### src/rtl/pe_edge_addr_sequencer_if.sv
// Edge-dataflow sequencer bus: pass handshake, per-pass configuration,
// per-stream advance strobes and the resulting PE addresses / block status.
interface pe_edge_addr_sequencer_if #(
  parameter int KW = 2,
  parameter int OW = 2,
  parameter int IW = 3,
  parameter int BW = 3
);
  logic          start;
  logic [KW:0]   cfg_k_size;
  logic [OW:0]   cfg_o_size;
  logic [BW:0]   cfg_blocks;
  logic          en_k;
  logic          en_i;
  logic          en_o_in;
  logic          en_o_out;

  logic [KW-1:0] k_addr;
  logic [IW-1:0] i_addr;
  logic [OW-1:0] o_in_addr;
  logic [OW-1:0] o_out_addr;
  logic [BW-1:0] i_blk;
  logic [BW-1:0] o_in_blk;
  logic [BW-1:0] o_out_blk;
  logic          o_in_first_blk;
  logic          o_in_last_blk;
  logic          o_out_last_blk;
  logic          busy;
  logic          done;
  logic          cfg_err;

  modport master (
    output start, cfg_k_size, cfg_o_size, cfg_blocks,
    output en_k, en_i, en_o_in, en_o_out,
    input  k_addr, i_addr, o_in_addr, o_out_addr,
    input  i_blk, o_in_blk, o_out_blk,
    input  o_in_first_blk, o_in_last_blk, o_out_last_blk,
    input  busy, done, cfg_err
  );

  modport slave (
    input  start, cfg_k_size, cfg_o_size, cfg_blocks,
    input  en_k, en_i, en_o_in, en_o_out,
    output k_addr, i_addr, o_in_addr, o_out_addr,
    output i_blk, o_in_blk, o_out_blk,
    output o_in_first_blk, o_in_last_blk, o_out_last_blk,
    output busy, done, cfg_err
  );
endinterface

### src/rtl/pe_edge_addr_sequencer.sv
// Wrapping PE address / block sequencer for the K, I, O_In and O_Out edge
// streams, framing one convolution pass with start/busy/done.
module pe_edge_addr_sequencer #(
  parameter int K_MAX   = 4,
  parameter int O_MAX   = 4,
  parameter int KW      = 2,
  parameter int OW      = 2,
  parameter int IW      = 3,
  parameter int BW      = 3,
  parameter int BLK_MAX = 4
) (
  input  logic clk,
  input  logic aclr,
  input  logic sclr,
  pe_edge_addr_sequencer_if.slave seq
);

  localparam logic [KW:0] KLIM = (KW+1)'(K_MAX);
  localparam logic [OW:0] OLIM = (OW+1)'(O_MAX);
  localparam logic [BW:0] BLIM = (BW+1)'(BLK_MAX);

  typedef enum logic {IDLE = 1'b0, RUN = 1'b1} state_t;

  state_t        state;
  logic [KW-1:0] k_addr;
  logic [IW-1:0] i_addr;
  logic [OW-1:0] o_in_addr;
  logic [OW-1:0] o_out_addr;
  logic [BW-1:0] i_blk;
  logic [BW-1:0] o_in_blk;
  logic [BW-1:0] o_out_blk;
  logic          done;
  logic          cfg_err;

  logic [KW:0]   k_sz;
  logic [OW:0]   o_sz;
  logic [IW:0]   i_sz;
  logic [BW:0]   b_sz;

  logic          cfg_good;
  logic          accept;
  logic          k_wrap;
  logic          i_wrap;
  logic          o_in_wrap;
  logic          o_out_wrap;
  logic          i_blk_last;
  logic          o_in_blk_last;
  logic          o_out_blk_last;
  logic          pass_end;

  function automatic logic cfg_ok(input logic [KW:0] k, input logic [OW:0] o,
                                  input logic [BW:0] b);
    return (k != '0) && (k <= KLIM) && (o != '0) && (o <= OLIM) &&
           (b != '0) && (b <= BLIM);
  endfunction

  assign cfg_good = cfg_ok(seq.cfg_k_size, seq.cfg_o_size, seq.cfg_blocks);
  assign accept   = (state == IDLE) && seq.start && cfg_good && !sclr && !aclr;

  // Wrap points are compared one bit wider so size == 2^W still fits.
  assign k_wrap         = ({1'b0, k_addr}     == k_sz - 1'b1);
  assign i_wrap         = ({1'b0, i_addr}     == i_sz - 1'b1);
  assign o_in_wrap      = ({1'b0, o_in_addr}  == o_sz - 1'b1);
  assign o_out_wrap     = ({1'b0, o_out_addr} == o_sz - 1'b1);
  assign i_blk_last     = ({1'b0, i_blk}      == b_sz - 1'b1);
  assign o_in_blk_last  = ({1'b0, o_in_blk}   == b_sz - 1'b1);
  assign o_out_blk_last = ({1'b0, o_out_blk}  == b_sz - 1'b1);
  assign pass_end       = seq.en_o_out && o_out_wrap && o_out_blk_last;

  // Configuration is latched only on an accepted start and frozen for the pass.
  always_ff @(posedge clk) begin
    if (accept) begin
      k_sz <= seq.cfg_k_size;
      o_sz <= seq.cfg_o_size;
      i_sz <= (IW+1)'(seq.cfg_k_size) + (IW+1)'(seq.cfg_o_size) - (IW+1)'(1);
      b_sz <= seq.cfg_blocks;
    end
  end

  always_ff @(posedge clk or posedge aclr) begin
    if (aclr) begin
      state      <= IDLE;
      k_addr     <= '0;
      i_addr     <= '0;
      o_in_addr  <= '0;
      o_out_addr <= '0;
      i_blk      <= '0;
      o_in_blk   <= '0;
      o_out_blk  <= '0;
      done       <= 1'b0;
      cfg_err    <= 1'b0;
    end else if (sclr) begin
      state      <= IDLE;
      k_addr     <= '0;
      i_addr     <= '0;
      o_in_addr  <= '0;
      o_out_addr <= '0;
      i_blk      <= '0;
      o_in_blk   <= '0;
      o_out_blk  <= '0;
      done       <= 1'b0;
      cfg_err    <= 1'b0;
    end else begin
      done    <= 1'b0;
      cfg_err <= 1'b0;
      case (state)
        IDLE: begin
          // Counters are already zero in IDLE, so acceptance only changes state.
          if (seq.start) begin
            if (cfg_good) state   <= RUN;
            else          cfg_err <= 1'b1;
          end
        end
        RUN: begin
          if (pass_end) begin
            state      <= IDLE;
            done       <= 1'b1;
            k_addr     <= '0;
            i_addr     <= '0;
            o_in_addr  <= '0;
            o_out_addr <= '0;
            i_blk      <= '0;
            o_in_blk   <= '0;
            o_out_blk  <= '0;
          end else begin
            if (seq.en_k)
              k_addr <= k_wrap ? '0 : k_addr + 1'b1;
            if (seq.en_i) begin
              i_addr <= i_wrap ? '0 : i_addr + 1'b1;
              if (i_wrap) i_blk <= i_blk_last ? '0 : i_blk + 1'b1;
            end
            if (seq.en_o_in) begin
              o_in_addr <= o_in_wrap ? '0 : o_in_addr + 1'b1;
              if (o_in_wrap) o_in_blk <= o_in_blk_last ? '0 : o_in_blk + 1'b1;
            end
            if (seq.en_o_out) begin
              o_out_addr <= o_out_wrap ? '0 : o_out_addr + 1'b1;
              if (o_out_wrap) o_out_blk <= o_out_blk_last ? '0 : o_out_blk + 1'b1;
            end
          end
        end
        default: state <= IDLE;
      endcase
    end
  end

  assign seq.k_addr         = k_addr;
  assign seq.i_addr         = i_addr;
  assign seq.o_in_addr      = o_in_addr;
  assign seq.o_out_addr     = o_out_addr;
  assign seq.i_blk          = i_blk;
  assign seq.o_in_blk       = o_in_blk;
  assign seq.o_out_blk      = o_out_blk;
  assign seq.busy           = (state == RUN);
  assign seq.done           = done;
  assign seq.cfg_err        = cfg_err;
  // Block flags follow the counters; last-block flags are gated off in IDLE.
  assign seq.o_in_first_blk = (o_in_blk == '0);
  assign seq.o_in_last_blk  = (state == RUN) && o_in_blk_last;
  assign seq.o_out_last_blk = (state == RUN) && o_out_blk_last;

endmodule

### src/flat_wrapper.sv
// flat-port wrapper written by rule: the top's interface ports become plain ports
module pe_edge_addr_sequencer_flat 
#(
  parameter int K_MAX   = 4,
  parameter int O_MAX   = 4,
  parameter int KW      = 2,
  parameter int OW      = 2,
  parameter int IW      = 3,
  parameter int BW      = 3,
  parameter int BLK_MAX = 4
)
  (clk, aclr, sclr, seq_start, seq_cfg_k_size, seq_cfg_o_size, seq_cfg_blocks, seq_en_k, seq_en_i, seq_en_o_in, seq_en_o_out, seq_k_addr, seq_i_addr, seq_o_in_addr, seq_o_out_addr, seq_i_blk, seq_o_in_blk, seq_o_out_blk, seq_o_in_first_blk, seq_o_in_last_blk, seq_o_out_last_blk, seq_busy, seq_done, seq_cfg_err);
  pe_edge_addr_sequencer_if #(.KW(KW), .OW(OW), .IW(IW), .BW(BW)) seq_i ();
  input  logic clk;
  input  logic aclr;
  input  logic sclr;
  input wire logic [$bits(seq_i.start)-1:0] seq_start;
  input wire logic [$bits(seq_i.cfg_k_size)-1:0] seq_cfg_k_size;
  input wire logic [$bits(seq_i.cfg_o_size)-1:0] seq_cfg_o_size;
  input wire logic [$bits(seq_i.cfg_blocks)-1:0] seq_cfg_blocks;
  input wire logic [$bits(seq_i.en_k)-1:0] seq_en_k;
  input wire logic [$bits(seq_i.en_i)-1:0] seq_en_i;
  input wire logic [$bits(seq_i.en_o_in)-1:0] seq_en_o_in;
  input wire logic [$bits(seq_i.en_o_out)-1:0] seq_en_o_out;
  output wire logic [$bits(seq_i.k_addr)-1:0] seq_k_addr;
  output wire logic [$bits(seq_i.i_addr)-1:0] seq_i_addr;
  output wire logic [$bits(seq_i.o_in_addr)-1:0] seq_o_in_addr;
  output wire logic [$bits(seq_i.o_out_addr)-1:0] seq_o_out_addr;
  output wire logic [$bits(seq_i.i_blk)-1:0] seq_i_blk;
  output wire logic [$bits(seq_i.o_in_blk)-1:0] seq_o_in_blk;
  output wire logic [$bits(seq_i.o_out_blk)-1:0] seq_o_out_blk;
  output wire logic [$bits(seq_i.o_in_first_blk)-1:0] seq_o_in_first_blk;
  output wire logic [$bits(seq_i.o_in_last_blk)-1:0] seq_o_in_last_blk;
  output wire logic [$bits(seq_i.o_out_last_blk)-1:0] seq_o_out_last_blk;
  output wire logic [$bits(seq_i.busy)-1:0] seq_busy;
  output wire logic [$bits(seq_i.done)-1:0] seq_done;
  output wire logic [$bits(seq_i.cfg_err)-1:0] seq_cfg_err;
  assign seq_i.start = seq_start;
  assign seq_i.cfg_k_size = seq_cfg_k_size;
  assign seq_i.cfg_o_size = seq_cfg_o_size;
  assign seq_i.cfg_blocks = seq_cfg_blocks;
  assign seq_i.en_k = seq_en_k;
  assign seq_i.en_i = seq_en_i;
  assign seq_i.en_o_in = seq_en_o_in;
  assign seq_i.en_o_out = seq_en_o_out;
  assign seq_k_addr = seq_i.k_addr;
  assign seq_i_addr = seq_i.i_addr;
  assign seq_o_in_addr = seq_i.o_in_addr;
  assign seq_o_out_addr = seq_i.o_out_addr;
  assign seq_i_blk = seq_i.i_blk;
  assign seq_o_in_blk = seq_i.o_in_blk;
  assign seq_o_out_blk = seq_i.o_out_blk;
  assign seq_o_in_first_blk = seq_i.o_in_first_blk;
  assign seq_o_in_last_blk = seq_i.o_in_last_blk;
  assign seq_o_out_last_blk = seq_i.o_out_last_blk;
  assign seq_busy = seq_i.busy;
  assign seq_done = seq_i.done;
  assign seq_cfg_err = seq_i.cfg_err;
  pe_edge_addr_sequencer #(.K_MAX(K_MAX), .O_MAX(O_MAX), .KW(KW), .OW(OW), .IW(IW), .BW(BW), .BLK_MAX(BLK_MAX)) u_core (.clk(clk), .aclr(aclr), .sclr(sclr), .seq(seq_i));
endmodule
### config.mk
export PLATFORM = asap7
export DESIGN_NAME = pe_edge_addr_sequencer_flat
export DESIGN_NICKNAME = d
export VERILOG_FILES = /design/src/rtl/pe_edge_addr_sequencer_if.sv /design/src/rtl/pe_edge_addr_sequencer.sv /design/src/flat_wrapper.sv
export SDC_FILE = /design/constraint.sdc
export NUM_CORES = 1
export LEC_CHECK = 0
export BUFFER_PORTS_ARGS = -buffer_cell BUFx2_ASAP7_75t_R
export CORE_AREA = 2 2 11 11.2
export CORNER = BC
export DETAILED_ROUTE_END_ITERATION = 16
export DIE_AREA = 0 0 13 13.2
export GPL_TIMING_DRIVEN = 0
export PLACE_DENSITY_LB_ADDON = 0.25
export SLEW_MARGIN = 10
export SYNTH_ARGS = -nofsm -noshare
export SYNTH_HDL_FRONTEND = slang
export SYNTH_SLANG_ARGS = --single-unit
### constraint.sdc
# times in ps, capacitances in fF
create_clock -name clk -period 220 [get_ports clk]
set_input_delay 33 -clock clk [delete_from_list [all_inputs] [get_ports clk]]
set_output_delay 33 -clock clk [all_outputs]
set_load 1 [all_outputs]
==> report_table.html, run 1 <==
<table>
<tr><th>Metric</th><th>Value</th></tr>
<tr><th colspan="2">Drt</th></tr>
<tr><td>Aggregate routed wire length</td><td>741 um</td></tr>
<tr><td>Number of vias in the routed layout</td><td>2773</td></tr>
<tr><td>Count of TritonRoute iterations in the first routing pass</td><td>4</td></tr>
<tr><td>Wirelength per Cell</td><td>1.76 um</td></tr>
<tr><td>1st-iter DRT viols</td><td>61</td></tr>
<tr><td>Drt drc</td><td>0</td></tr>
<tr><td>Post-detailed-route count of antenna-violating nets</td><td>0</td></tr>
<tr><td>Avg Vias per Cell</td><td>6.57</td></tr>
<tr><th colspan="2">Floorplanning</th></tr>
<tr><td>Core region area</td><td>79.4 um^2</td></tr>
<tr><td>Total Die Area</td><td>172 um^2</td></tr>
<tr><td>Initial core utilization</td><td>0.449</td></tr>
<tr><td>Number of primary I/O pins</td><td>42</td></tr>
<tr><td>Standard-cell row count</td><td>33</td></tr>
<tr><td>Die boundary width</td><td>13 um</td></tr>
<tr><td>DIE HEIGHT</td><td>13.2 um</td></tr>
<tr><th colspan="2">Global routing</th></tr>
<tr><td>GR Overflow Total</td><td>0</td></tr>
<tr><td>Via count of the first global-routing pass</td><td>2500</td></tr>
<tr><td>Global-route wire length before repair</td><td>1190 um</td></tr>
<tr><td>Overall fraction of global-route tracks in use</td><td>0.0520</td></tr>
<tr><td>Maximum number of pins on one net before global-route repair</td><td>23</td></tr>
<tr><th colspan="2">Place</th></tr>
<tr><td>Post-detailed-placement half-perimeter wirelength</td><td>577 um</td></tr>
<tr><td>Port-buffer cells</td><td>41</td></tr>
<tr><td>Worst setup slack after placement</td><td>-6.10 ps</td></tr>
<tr><td>Placer Congestion</td><td>0.568</td></tr>
<tr><th colspan="2">Setup path</th></tr>
<tr><td>Buf/Inv on CP</td><td>2</td></tr>
<tr><td>R2r worst-path depth</td><td>9</td></tr>
<tr><td>Category of the worst setup path capture point</td><td>output port</td></tr>
<tr><td>Maximum net fanout on the critical path</td><td>10</td></tr>
<tr><td>CP Cell Sequence</td><td>BUFx6f, NAND2x2, OR3x2, OR2x2, AO32x1, NOR2x1, BUFx3</td></tr>
<tr><td>CP Data Arrival Time</td><td>199 ps</td></tr>
<tr><td>CP Class</td><td>flip-flop to output port</td></tr>
<tr><td>Critical path depth in cells</td><td>7</td></tr>
<tr><td>Slowest-stage cell, CP</td><td>DFFHQNx1</td></tr>
<tr><td>Critical path launch point type</td><td>flip-flop</td></tr>
<tr><td>Delay of the slowest cell on the worst path</td><td>41 ps</td></tr>
<tr><td>Critical path required time</td><td>187 ps</td></tr>
<tr><td>Top delay family on crit path</td><td>simple AND/OR/NAND/NOR gates</td></tr>
<tr><th colspan="2">Flow run</th></tr>
<tr><td>Number of max-cap violations</td><td>0</td></tr>
<tr><th colspan="2">Finish</th></tr>
<tr><td>Area overhead of the layout relative to synthesis</td><td>20.1%</td></tr>
<tr><td>Number of diodes added for antenna fixing</td><td>0</td></tr>
<tr><td>Share of post-route cells with drive strength above 1</td><td>0.388</td></tr>
<tr><td>Final nets</td><td>374</td></tr>
<tr><th colspan="2">Timing</th></tr>
<tr><td>Achievable Freq</td><td>4310 MHz</td></tr>
<tr><td>Worst slew margin</td><td>0.537</td></tr>
<tr><td>Clock period minus worst slack</td><td>232 ps</td></tr>
<tr><td>Final hold violation count</td><td>0</td></tr>
<tr><td>Slew at the pin with the worst max-slew slack</td><td>148 ps</td></tr>
<tr><td>RSZ-0062 raised after global routing</td><td>yes</td></tr>
<tr><td>Final critical-path setup slack</td><td>-12.3 ps</td></tr>
<tr><td>Portion of the clock cycle consumed by the worst path in the final layout</td><td>1.06</td></tr>
<tr><td>Setup clock skew after layout</td><td>3.87 ps</td></tr>
<tr><td>Number of pins exceeding their max-slew limit in the final report</td><td>0</td></tr>
<tr><td>Number of failing setup endpoints in the final timing report</td><td>7</td></tr>
<tr><th colspan="2">Clock network</th></tr>
<tr><td>H-tree Lvls</td><td>2</td></tr>
<tr><td>Buffer levels on the longest clock path</td><td>2</td></tr>
<tr><td>Clock root cell</td><td>BUFx2</td></tr>
<tr><td>Hold buffer count at CTS</td><td>0</td></tr>
<tr><td>Clock Latency Late Sink</td><td>39 ps</td></tr>
<tr><td>CTS tree</td><td>done</td></tr>
<tr><td>Clk slew on worst S/H paths</td><td>23 ps</td></tr>
<tr><td>Number of buffers added by the clock tree synthesis step</td><td>5</td></tr>
<tr><td>Clock net sink count</td><td>35</td></tr>
<tr><th colspan="2">Run status</th></tr>
<tr><td>Failing checks</td><td>negative setup slack</td></tr>
<tr><td>Outcome</td><td>finished, violations left</td></tr>
<tr><th colspan="2">Hold path</th></tr>
<tr><td>Hold Path Depth</td><td>2</td></tr>
<tr><td>Class of the tightest hold or removal check</td><td>input port to flip-flop</td></tr>
<tr><th colspan="2">Synth</th></tr>
<tr><td>Fraction of registers with async set/reset</td><td>0.600</td></tr>
<tr><td>Synthesized netlist cell count</td><td>281</td></tr>
<tr><td>Area of the mapped netlist</td><td>35.6 um^2</td></tr>
<tr><td>Most used flip-flop cell after synthesis</td><td>DFFASRHQNx1</td></tr>
<tr><td>Post-synthesis average cell area</td><td>0.127 um^2</td></tr>
<tr><td>Number of synthesis warnings</td><td>1</td></tr>
<tr><td>#FFs+latches synth</td><td>35</td></tr>
<tr><td>Count of unique library cells instantiated by Yosys</td><td>44</td></tr>
<tr><td>Sequential element share of the synthesized area</td><td>0.338</td></tr>
<tr><th colspan="2">Power</th></tr>
<tr><td>Pleak</td><td>0.0258 uW</td></tr>
<tr><td>Total power draw</td><td>758 uW</td></tr>
<tr><td>Power density over cell area</td><td>17700 nW/um^2</td></tr>
<tr><td>Max VDD drop</td><td>3870 uV</td></tr>
</table>
-- placed cells by master (no fill, tap or decap), types with 4 or more instances in the layout --
cell	n
OA211x2	6
OR2x2	7
OR3x1	12
OR4x1	5
TIEHIx1	21
DFFASRHQNx1	21
BUFx3	8
AO32x1	5
AND3x1	13
INVx2	6
AO221x1	5
INVx1	37
XNOR2x2	9
NOR2x1	11
OA21x2	21
AND2x2	9
BUFx6f	4
BUFx2	48
NAND2x1	21
AND4x1	7
AO21x1	23
DFFHQNx1	13
OR5x1	7
-- path summary, 6_finish.rpt --
path,start,end,slack (ps)
worst max-delay path,u_core.b_sz[1]$_DFFE_PP_,seq_o_in_last_blk,-12
worst min-delay path,sclr,u_core.seq.o_out_addr[0]$_DFFE_PP0P_,5
worst max register to register,u_core.b_sz[1]$_DFFE_PP_,u_core.seq.i_addr[0]$_DFFE_PP0P_,-5
worst min register to register,u_core.seq.i_addr[1]$_DFFE_PP0P_,u_core.seq.i_addr[1]$_DFFE_PP0P_,47
max in group asynchronous,aclr,u_core.seq.o_in_blk[2]$_DFFE_PP0P_,163
min in group asynchronous,aclr,u_core.seq.o_out_addr[0]$_DFFE_PP0P_,30
-- flip-flops by register name, indices dropped and copies added, names as in the netlist --
| name | flops |
|---|---|
| u_core.seq.k_addr | 2 |
| u_core.seq.o_out_blk | 3 |
| u_core.seq.i_addr | 3 |
| u_core.seq.o_in_blk | 3 |
| u_core.k_sz | 3 |
| u_core.seq.busy | 1 |
| u_core.o_sz | 3 |
| u_core.i_sz | 4 |
| u_core.seq.o_in_addr | 2 |
| u_core.seq.o_out_addr | 2 |
| u_core.seq.cfg_err | 1 |
| u_core.seq.i_blk | 3 |
| u_core.seq.done | 1 |
| u_core.b_sz | 4 |
-- metal layers --
metal,track usage,vias up,wire length (um)
M1,-,1111,-
M3,0.0996,153,348
M5,0.0168,0,25
M2,0.118,1481,293
M7,0,-,0
M4,0.0197,28,73
M6,0,0,0
-- timing repair --
action	CTS	global route
resized for setup	6	3
gates cloned	0	1
endpoints found under the setup margin	13	12
setup buffers	4	1
pin swaps	1	2
-- report_power, final --
part | switching (uW) | total [uW] | internal (uW)
clock | 79.7 | 148 | 68.1
combinational | 145 | 317 | 172
sequential | 48.2 | 293 | 245
-- worst reg2reg max path: stages (launching register included) --
cell and delay (ps):
DFFHQNx1 40, BUFx6f 18, NAND2x2 17, OR5x1 19, AND4x2 27, AO21x2 20, OA21x2 25, BUFx6f 17
AND3x1 19, AO21x2 12
-- synthesized netlist by cell type (all sizes together) (7+ instances only) --
cell type,number,share of area
AND3,13,0.032
AND2,10,0.027
OR5,7,0.023
INV,43,0.055
NAND2,22,0.056
BUF,9,0.032
XNOR2,10,0.045
DFFHQN,14,0.11
OR2,8,0.020
AO21,26,0.065
DFFASRHQN,21,0.22
NOR2,11,0.027
OA21,21,0.060
OR3,13,0.032
AND4,9,0.027
-- layout make-up --
| cell class | count | area [um^2] |
|---|---|---|
| buffer | 9 | 1.15 |
| clock buffer | 7 | 0.671 |
| clock inverter | 1 | 0.0437 |
| fill | 458 | 36.6 |
| inverter | 43 | 2.01 |
| multi-input combinational | 193 | 20.4 |
| sequential | 35 | 12.1 |
| tap | 66 | 1.92 |
| tie | 21 | 0.919 |
| timing repair buffer | 47 | 3.57 |
-- through the flow --
step / TNS, ps / area, um^2 / hold slack [ps] / cells / utilization
after floorplan: 0 / 36.5 / 27.6 / 301 / -
after CTS: -22.1 / 42.6 / 3.21 / 420 / 0.536
after global routing: -88.7 / 42.8 / 2.99 / 422 / 0.539
final: -38.5 / 42.8 / 4.74 / 422 / 0.539
after detailed placement: -51.2 / 41.4 / 47.2 / 408 / 0.522
after global placement: -49.5 / 41.4 / 47.1 / 408 / 0.522
-- cells by family after synthesis --
kind of cell	after synthesis	share of synthesized area
simple gates	105	0.285
xor+xnor	13	0.0589
flops	35	0.338
other cells	1	0.00123
buf+inv	52	0.0872
compound gates	74	0.224
fa+ha+maj	1	0.00573
Note: power is estimated with default switching activity, not from simulation.
==> run 2, diff against run 1 <==
==> constraint.sdc (replaced) <==
# times in ps, capacitances in fF
create_clock -name clk -period 270 [get_ports clk]
set_input_delay 40.5 -clock clk [delete_from_list [all_inputs] [get_ports clk]]
set_output_delay 40.5 -clock clk [all_outputs]
set_load 2 [all_outputs]
==> run 2 against run 1 <==
The flow now finishes without violations. Final cell count decreased by 1.4%. Clock power decreased by 19%. Sequential power decreased by 19%. Largest cell class unchanged. Largest power group unchanged.
==> report_table.html, run 2 (synthesized netlist as in run 1, its figures left out) <==
<table>
<tr><th>Metric</th><th>Value</th></tr>
<tr><th colspan="2">Run status</th></tr>
<tr><td>Outcome</td><td>finished, final reports clean</td></tr>
<tr><th colspan="2">Drt</th></tr>
<tr><td>1st-iter DRT viols</td><td>90 (+48%)</td></tr>
<tr><td>Number of vias in the routed layout</td><td>2769 (-0.14%)</td></tr>
<tr><td>Count of TritonRoute iterations in the first routing pass</td><td>4 (unchanged)</td></tr>
<tr><td>Post-detailed-route count of antenna-violating nets</td><td>0 (unchanged)</td></tr>
<tr><td>Drt drc</td><td>0 (unchanged)</td></tr>
<tr><td>Aggregate routed wire length</td><td>728 um (-1.8%)</td></tr>
<tr><td>Wirelength per Cell</td><td>1.75 um (-0.34%)</td></tr>
<tr><td>Avg Vias per Cell</td><td>6.66 (+1.3%)</td></tr>
<tr><th colspan="2">Setup path</th></tr>
<tr><td>Critical path depth in cells</td><td>6 (-1)</td></tr>
<tr><td>R2r worst-path depth</td><td>8 (-1)</td></tr>
<tr><td>Top delay family on crit path</td><td>simple AND/OR/NAND/NOR gates</td></tr>
<tr><td>CP Cell Sequence</td><td>INVx1, OR3x2, OR2x2, AO32x1, NOR2x1, BUFx2</td></tr>
<tr><td>Critical path launch point type</td><td>flip-flop</td></tr>
<tr><td>Slowest-stage cell, CP</td><td>DFFHQNx1</td></tr>
<tr><td>Category of the worst setup path capture point</td><td>output port</td></tr>
<tr><td>Delay of the slowest cell on the worst path</td><td>54 ps (+13 ps)</td></tr>
<tr><td>CP Class</td><td>flip-flop to output port</td></tr>
<tr><td>Buf/Inv on CP</td><td>2 (unchanged)</td></tr>
<tr><td>Critical path required time</td><td>230 ps (+43 ps)</td></tr>
<tr><td>CP Data Arrival Time</td><td>213 ps (+14 ps)</td></tr>
<tr><td>Maximum net fanout on the critical path</td><td>6 (-4)</td></tr>
<tr><th colspan="2">Finish</th></tr>
<tr><td>Leading cell type in the layout, fill and taps excluded</td><td>BUFx2</td></tr>
<tr><td>Area overhead of the layout relative to synthesis</td><td>18.3%</td></tr>
<tr><td>Largest registers in the final layout</td><td>u_core.b_sz: 4 flops, u_core.i_sz: 4 flops</td></tr>
<tr><td>Number of diodes added for antenna fixing</td><td>0 (unchanged)</td></tr>
<tr><td>Commonest cells after routing, fill and taps aside</td><td>BUFx2, INVx1, AO21x1</td></tr>
<tr><td>Filler cells</td><td>450 (-1.7%)</td></tr>
<tr><td>Share of the core filled with cells in the final layout</td><td>0.531 (-0.00826)</td></tr>
<tr><td>Final nets</td><td>368 (-1.6%)</td></tr>
<tr><td>Final Cell Area</td><td>42.1 um^2 (-1.5%)</td></tr>
<tr><td>Multi-input gate area</td><td>20.4 um^2 (unchanged)</td></tr>
<tr><td>Share of post-route cells with drive strength above 1</td><td>0.363 (-0.0248)</td></tr>
<tr><td>FF/Latch Area</td><td>12.0 um^2 (-0.12%)</td></tr>
<tr><th colspan="2">Timing</th></tr>
<tr><td>Clock period minus worst slack</td><td>254 ps</td></tr>
<tr><td>Achievable Freq</td><td>3940 MHz</td></tr>
<tr><td>Final critical-path setup slack</td><td>16.3 ps (+28.5 ps)</td></tr>
<tr><td>Number of failing setup endpoints in the final timing report</td><td>0 (-7)</td></tr>
<tr><td>Setup clock skew after layout</td><td>3.67 ps (-0.192 ps)</td></tr>
<tr><td>Worst slew margin</td><td>0.531 (-0.00587)</td></tr>
<tr><td>Setup TNS</td><td>0 ps (+38.5 ps)</td></tr>
<tr><td>Number of pins exceeding their max-slew limit in the final report</td><td>0 (unchanged)</td></tr>
<tr><td>RSZ-0062 raised after global routing</td><td>no</td></tr>
<tr><td>Final hold violation count</td><td>0 (unchanged)</td></tr>
<tr><td>Portion of the clock cycle consumed by the worst path in the final layout</td><td>0.940</td></tr>
<tr><td>Slew at the pin with the worst max-slew slack</td><td>150 ps (+1.88 ps)</td></tr>
<tr><th colspan="2">Hold path</th></tr>
<tr><td>Class of the tightest hold or removal check</td><td>input port to flip-flop</td></tr>
<tr><td>Hold Path Depth</td><td>2 (unchanged)</td></tr>
<tr><th colspan="2">Floorplanning</th></tr>
<tr><td>Standard-cell row count</td><td>33 (unchanged)</td></tr>
<tr><td>Number of primary I/O pins</td><td>42 (unchanged)</td></tr>
<tr><td>Die boundary width</td><td>13 um (unchanged)</td></tr>
<tr><td>Total Die Area</td><td>172 um^2 (unchanged)</td></tr>
<tr><td>Core region area</td><td>79.4 um^2 (unchanged)</td></tr>
<tr><td>DIE HEIGHT</td><td>13.2 um (unchanged)</td></tr>
<tr><td>Initial core utilization</td><td>0.449 (unchanged)</td></tr>
<tr><th colspan="2">Global routing</th></tr>
<tr><td>GR Overflow Total</td><td>0 (unchanged)</td></tr>
<tr><td>Maximum number of pins on one net before global-route repair</td><td>23 (unchanged)</td></tr>
<tr><td>Global-route wire length before repair</td><td>1180 um (-0.67%)</td></tr>
<tr><td>Via count of the first global-routing pass</td><td>2495 (-0.20%)</td></tr>
<tr><td>Overall fraction of global-route tracks in use</td><td>0.0516 (-0.000402)</td></tr>
<tr><th colspan="2">Clock network</th></tr>
<tr><td>Hold buffer count at CTS</td><td>0 (unchanged)</td></tr>
<tr><td>Post-cts sizing count</td><td>0 (-6)</td></tr>
<tr><td>Clock root cell</td><td>BUFx2</td></tr>
<tr><td>H-tree Lvls</td><td>2 (unchanged)</td></tr>
<tr><td>Clk slew on worst S/H paths</td><td>23 ps (about the same)</td></tr>
<tr><td>Number of buffers added by the clock tree synthesis step</td><td>5 (unchanged)</td></tr>
<tr><td>Number of buffers inserted by post-CTS setup repair</td><td>0 (-4)</td></tr>
<tr><td>Buffer levels on the longest clock path</td><td>2 (unchanged)</td></tr>
<tr><td>Clock net sink count</td><td>35 (unchanged)</td></tr>
<tr><td>CTS tree</td><td>done</td></tr>
<tr><td>Clock Latency Late Sink</td><td>38 ps (about the same)</td></tr>
<tr><th colspan="2">Power</th></tr>
<tr><td>Pleak</td><td>0.0252 uW (-2.6%)</td></tr>
<tr><td>Power density over cell area</td><td>14600 nW/um^2 (-18%)</td></tr>
<tr><td>Max VDD drop</td><td>3110 uV (-20%)</td></tr>
<tr><th colspan="2">Place</th></tr>
<tr><td>Post-detailed-placement half-perimeter wirelength</td><td>577 um (unchanged)</td></tr>
<tr><td>Worst setup slack after placement</td><td>36.4 ps (+42.5 ps)</td></tr>
<tr><td>Placer Congestion</td><td>0.568 (unchanged)</td></tr>
<tr><td>Port-buffer cells</td><td>41 (unchanged)</td></tr>
<tr><td>Area after DPL</td><td>41.4 um^2 (unchanged)</td></tr>
<tr><th colspan="2">Flow run</th></tr>
<tr><td>Number of max-cap violations</td><td>0 (unchanged)</td></tr>
</table>
-- run 2: cell count changes in the layout (fill, tap and decap cells not counted), sizes merged --
cell	before	now
BUF	63	57
-- run 2: metrics by stage --
| step | power [uW] | hold WS, ps | instances |
|---|---|---|---|
| 2_1_floorplan | 452 | 35.1 | 301 |
| 3_3_place_gp | 496 | 47.1 | 408 |
| 3_5_place_dp | 498 | 47.2 | 408 |
| 4_1_cts | 616 | 10.7 | 416 |
| 5_1_grt | 635 | 10.5 | 416 |
| 6_report | 613 | 12.5 | 416 |
-- run 2: path summary, 6_finish.rpt --
kind	startpoint	endpoint	slack, ps
setup / recovery	u_core.b_sz[2]$_DFFE_PP_	seq_o_in_last_blk	16
hold / removal	sclr	u_core.seq.o_out_addr[0]$_DFFE_PP0P_	12
setup reg to reg	u_core.b_sz[2]$_DFFE_PP_	u_core.seq.o_in_addr[0]$_DFFE_PP0P_	41
hold reg to reg	u_core.seq.i_addr[1]$_DFFE_PP0P_	u_core.seq.i_addr[1]$_DFFE_PP0P_	47
max in group asynchronous	aclr	u_core.seq.o_in_blk[2]$_DFFE_PP0P_	204
min in group asynchronous	aclr	u_core.seq.o_out_addr[0]$_DFFE_PP0P_	37
-- run 2: final cells by class --
class / instances / share of cell area
inverter: 43 / 0.0464
multi-input combinational: 193 / 0.485
tap: 66 / 0.0457
timing repair buffer: 41 / 0.0710
tie: 21 / 0.0218
sequential: 35 / 0.286
clock buffer: 7 / 0.0159
clock inverter: 1 / 0.00104
buffer: 9 / 0.0273
-- run 2: metal layers --
| metal | vias to the layer above | global-route usage | wire [um] |
|---|---|---|---|
| M7 | - | 0 | 0 |
| M6 | 0 | 0 | 0 |
| M5 | 0 | 0.0168 | 25 |
| M4 | 30 | 0.0185 | 72 |
| M3 | 155 | 0.0989 | 347 |
| M2 | 1485 | 0.118 | 283 |
| M1 | 1099 | - | - |
-- run 2: worst register-to-register path: cells and delay by family (launching register included) --
| kind | cells | stage delay [ps] |
|---|---|---|
| flip-flops | 1 | 53 |
| AO/OA/AOI/OAI | 4 | 72 |
| AND/OR/NAND/NOR | 2 | 46 |
| buffers and inverters | 2 | 46 |
-- run 2: power by group --
part	total, uW	internal [uW]	switching, uW
logic	255	133	122
registers	238	199	38.6
clock network	120	55.5	65.0
==> run 3, diff against run 2 <==
SETUP_SLACK_MARGIN = 50.0   (was default)
==> run 3 against run 2 <==
Die area unchanged. Flip-flop and latch count unchanged. Worst hold slack got worse by 0.068 ps.
==> report_table.html, run 3 (synthesized netlist as in run 1, its figures left out) <==
<table>
<tr><th>Metric</th><th>Value</th></tr>
<tr><th colspan="2">Timing</th></tr>
<tr><td>Worst slew margin</td><td>0.533 (+0.00173)</td></tr>
<tr><td>Achievable Freq</td><td>4140 MHz (+5.1%)</td></tr>
<tr><td>Clock period minus worst slack</td><td>242 ps (-12.2 ps)</td></tr>
<tr><td>Number of pins exceeding their max-slew limit in the final report</td><td>0 (unchanged)</td></tr>
<tr><td>RSZ-0062 raised after global routing</td><td>yes</td></tr>
<tr><td>Final critical-path setup slack</td><td>28.5 ps (+12.2 ps)</td></tr>
<tr><td>Number of failing setup endpoints in the final timing report</td><td>0 (unchanged)</td></tr>
<tr><td>Final hold violation count</td><td>0 (unchanged)</td></tr>
<tr><td>Slew at the pin with the worst max-slew slack</td><td>149 ps (-0.555 ps)</td></tr>
<tr><td>Portion of the clock cycle consumed by the worst path in the final layout</td><td>0.895 (-0.0452)</td></tr>
<tr><td>Setup TNS</td><td>0 ps (unchanged)</td></tr>
<tr><td>Setup clock skew after layout</td><td>3.79 ps (+0.119 ps)</td></tr>
<tr><th colspan="2">Finish</th></tr>
<tr><td>Filler-free cell count of the finished design</td><td>422 (+1.4%)</td></tr>
<tr><td>Share of the core filled with cells in the final layout</td><td>0.537 (+0.00679)</td></tr>
<tr><td>Multi-input gate area</td><td>20.4 um^2 (unchanged)</td></tr>
<tr><td>Largest registers in the final layout</td><td>u_core.b_sz: 4 flops, u_core.i_sz: 4 flops</td></tr>
<tr><td>Filler cells</td><td>454 (+0.89%)</td></tr>
<tr><td>Share of post-route cells with drive strength above 1</td><td>0.379 (+0.0164)</td></tr>
<tr><td>Area overhead of the layout relative to synthesis</td><td>19.8%</td></tr>
<tr><td>Final Cell Area</td><td>42.7 um^2 (+1.3%)</td></tr>
<tr><td>Commonest cells after routing, fill and taps aside</td><td>BUFx2, INVx1, AO21x1</td></tr>
<tr><td>Number of diodes added for antenna fixing</td><td>0 (unchanged)</td></tr>
<tr><td>Leading cell type in the layout, fill and taps excluded</td><td>BUFx2</td></tr>
<tr><td>Final nets</td><td>374 (+1.6%)</td></tr>
<tr><td>FF/Latch Area</td><td>12.1 um^2 (+0.12%)</td></tr>
<tr><th colspan="2">Setup path</th></tr>
<tr><td>CP Data Arrival Time</td><td>201 ps (-12 ps)</td></tr>
<tr><td>Maximum net fanout on the critical path</td><td>10 (+4)</td></tr>
<tr><td>Category of the worst setup path capture point</td><td>output port</td></tr>
<tr><td>Critical path required time</td><td>230 ps (about the same)</td></tr>
<tr><td>Delay of the slowest cell on the worst path</td><td>41 ps (-13 ps)</td></tr>
<tr><td>CP Cell Sequence</td><td>BUFx6f, NAND2x2, OR3x2, OR2x2, AO32x1, NOR2x1, BUFx2</td></tr>
<tr><td>CP Class</td><td>flip-flop to output port</td></tr>
<tr><td>Critical path launch point type</td><td>flip-flop</td></tr>
<tr><td>Top delay family on crit path</td><td>simple AND/OR/NAND/NOR gates</td></tr>
<tr><td>Slowest-stage cell, CP</td><td>DFFHQNx1</td></tr>
<tr><td>Buf/Inv on CP</td><td>2 (unchanged)</td></tr>
<tr><th colspan="2">Drt</th></tr>
<tr><td>Routed M4 length</td><td>67 um (-6.9%)</td></tr>
<tr><td>WL M3</td><td>351 um (+1.2%)</td></tr>
<tr><td>Wirelength per Cell</td><td>1.75 um (about the same)</td></tr>
<tr><td>Detailed-routing wirelength on M2</td><td>296 um (+4.6%)</td></tr>
<tr><td>Post-detailed-route count of antenna-violating nets</td><td>0 (unchanged)</td></tr>
<tr><td>Count of TritonRoute iterations in the first routing pass</td><td>4 (unchanged)</td></tr>
<tr><td>Aggregate routed wire length</td><td>739 um (+1.5%)</td></tr>
<tr><td>Drt drc</td><td>0 (unchanged)</td></tr>
<tr><td>Number of vias in the routed layout</td><td>2737 (-1.2%)</td></tr>
<tr><td>Avg Vias per Cell</td><td>6.49 (-2.6%)</td></tr>
<tr><td>1st-iter DRT viols</td><td>74 (-18%)</td></tr>
<tr><th colspan="2">Power</th></tr>
<tr><td>Power density over cell area</td><td>14600 nW/um^2 (about the same)</td></tr>
<tr><td>Pleak</td><td>0.0257 uW (+2.0%)</td></tr>
<tr><td>Max VDD drop</td><td>3150 uV (+1.2%)</td></tr>
<tr><td>Fraction of power spent switching nets</td><td>0.365 (-0.00275)</td></tr>
<tr><td>Share of power burned in combinational logic</td><td>0.424 (+0.008)</td></tr>
<tr><td>Internal portion of total power</td><td>395 uW (+1.8%)</td></tr>
<tr><td>Part of the total power dissipated in sequential elements</td><td>0.383 (-0.004)</td></tr>
<tr><td>Clock power share</td><td>0.193 (-0.003)</td></tr>
<tr><td>Psw</td><td>227 uW (+0.56%)</td></tr>
<tr><th colspan="2">Place</th></tr>
<tr><td>Placer Congestion</td><td>0.568 (unchanged)</td></tr>
<tr><td># placed instances</td><td>408 (unchanged)</td></tr>
<tr><td>Worst setup slack after placement</td><td>36.4 ps (unchanged)</td></tr>
<tr><td>Port-buffer cells</td><td>41 (unchanged)</td></tr>
<tr><td>Post-detailed-placement half-perimeter wirelength</td><td>577 um (unchanged)</td></tr>
<tr><td>Area after DPL</td><td>41.4 um^2 (unchanged)</td></tr>
<tr><th colspan="2">Global routing</th></tr>
<tr><td>M3 usage in global routing</td><td>0.0996 (+0.000690)</td></tr>
<tr><td>Global route hottest layer</td><td>M2</td></tr>
<tr><td>M4 usage in global routing</td><td>0.0197 (+0.00117)</td></tr>
<tr><td>Global-route wire length before repair</td><td>1190 um (+0.68%)</td></tr>
<tr><td>GRT M2 Usage</td><td>0.118 (+0.000210)</td></tr>
<tr><td>Overall fraction of global-route tracks in use</td><td>0.0520 (+0.000402)</td></tr>
<tr><td>Via count of the first global-routing pass</td><td>2500 (+0.20%)</td></tr>
<tr><td>GR Overflow Total</td><td>0 (unchanged)</td></tr>
<tr><td>Maximum number of pins on one net before global-route repair</td><td>23 (unchanged)</td></tr>
<tr><th colspan="2">Clock network</th></tr>
<tr><td>Buffer levels on the longest clock path</td><td>2 (unchanged)</td></tr>
<tr><td>CTS tree</td><td>done</td></tr>
<tr><td>Clock Latency Late Sink</td><td>38 ps (about the same)</td></tr>
<tr><td>Clock net sink count</td><td>35 (unchanged)</td></tr>
<tr><td>Clk slew on worst S/H paths</td><td>23 ps (about the same)</td></tr>
<tr><td>Number of buffers added by the clock tree synthesis step</td><td>5 (unchanged)</td></tr>
<tr><td>Clock root cell</td><td>BUFx2</td></tr>
<tr><td>H-tree Lvls</td><td>2 (unchanged)</td></tr>
<tr><th colspan="2">Floorplanning</th></tr>
<tr><td>Core region area</td><td>79.4 um^2 (unchanged)</td></tr>
<tr><td>DIE HEIGHT</td><td>13.2 um (unchanged)</td></tr>
<tr><td>Die boundary width</td><td>13 um (unchanged)</td></tr>
<tr><td>Initial core utilization</td><td>0.449 (unchanged)</td></tr>
<tr><td>Standard-cell row count</td><td>33 (unchanged)</td></tr>
<tr><td>Total Die Area</td><td>172 um^2 (unchanged)</td></tr>
<tr><td>Number of primary I/O pins</td><td>42 (unchanged)</td></tr>
<tr><th colspan="2">Flow run</th></tr>
<tr><td>Number of max-cap violations</td><td>0 (unchanged)</td></tr>
<tr><th colspan="2">Run status</th></tr>
<tr><td>Outcome</td><td>finished, final reports clean</td></tr>
<tr><th colspan="2">Hold path</th></tr>
<tr><td>Class of the tightest hold or removal check</td><td>input port to flip-flop</td></tr>
</table>
-- run 3: cell count changes in the layout (fill, tap and decap cells not counted) --
cell      previous run  this run
DFFHQNx1            14        13
BUFx3                1         6
INVx2                2         3
BUFx2               50        51
DFFHQNx2             0         1
INVx1               41        40
-- run 3: final timing paths --
path,startpoint,end,slack (ps),cells after the start
setup reg to reg,u_core.b_sz[3]$_DFFE_PP_,u_core.seq.i_addr[0]$_DFFE_PP0P_,43,8
min in group asynchronous,aclr,u_core.seq.o_out_addr[0]$_DFFE_PP0P_,38,2
max in group asynchronous,aclr,u_core.seq.o_in_blk[2]$_DFFE_PP0P_,205,2
hold / removal,sclr,u_core.seq.o_out_addr[0]$_DFFE_PP0P_,12,2
setup / recovery,u_core.b_sz[1]$_DFFE_PP_,seq_o_in_last_blk,28,7
hold reg to reg,u_core.seq.i_addr[1]$_DFFE_PP0P_,u_core.seq.i_addr[1]$_DFFE_PP0P_,48,1
-- run 3: cell type report --
class,instances,share of cell area
clock buffers,7,0.0157
flip-flops and latches,35,0.283
inverters,43,0.0461
repair buffers,47,0.0820
well taps,66,0.0451
clock inverters,1,0.00103
multi-input cells,193,0.479
plain buffers,9,0.0270
tie cells,21,0.0215
-- run 3: power groups by stage --
stage	clock network [uW]	logic (uW)	registers (uW)
2_1_floorplan	0	214	238
3_3_place_gp	0	253	243
3_5_place_dp	0	255	243
4_1_cts	122	262	238
5_1_grt	128	276	241
6_report	120	264	238
-- run 3: metal layers --
layer  up-vias  share of wire
M3         132           0.47
M4          30          0.091
M1        1111              -
M5           0          0.032
M7           -              0
M2        1464           0.40
M6           0              0
-- run 3: per-stage QoR --
stage	total power (uW)	hold WS [ps]
final	622	12.4
after global routing	644	10.5
after CTS	622	10.7
after detailed placement	498	47.2
after global placement	496	47.1
after floorplan	452	35.1
-- run 3: timing repair --
item	in CTS	in global routing
setup buffers	4	1
setup endpoints to repair	13	12
cloned	0	1
resized for setup	2	0
hold buffers	0	0
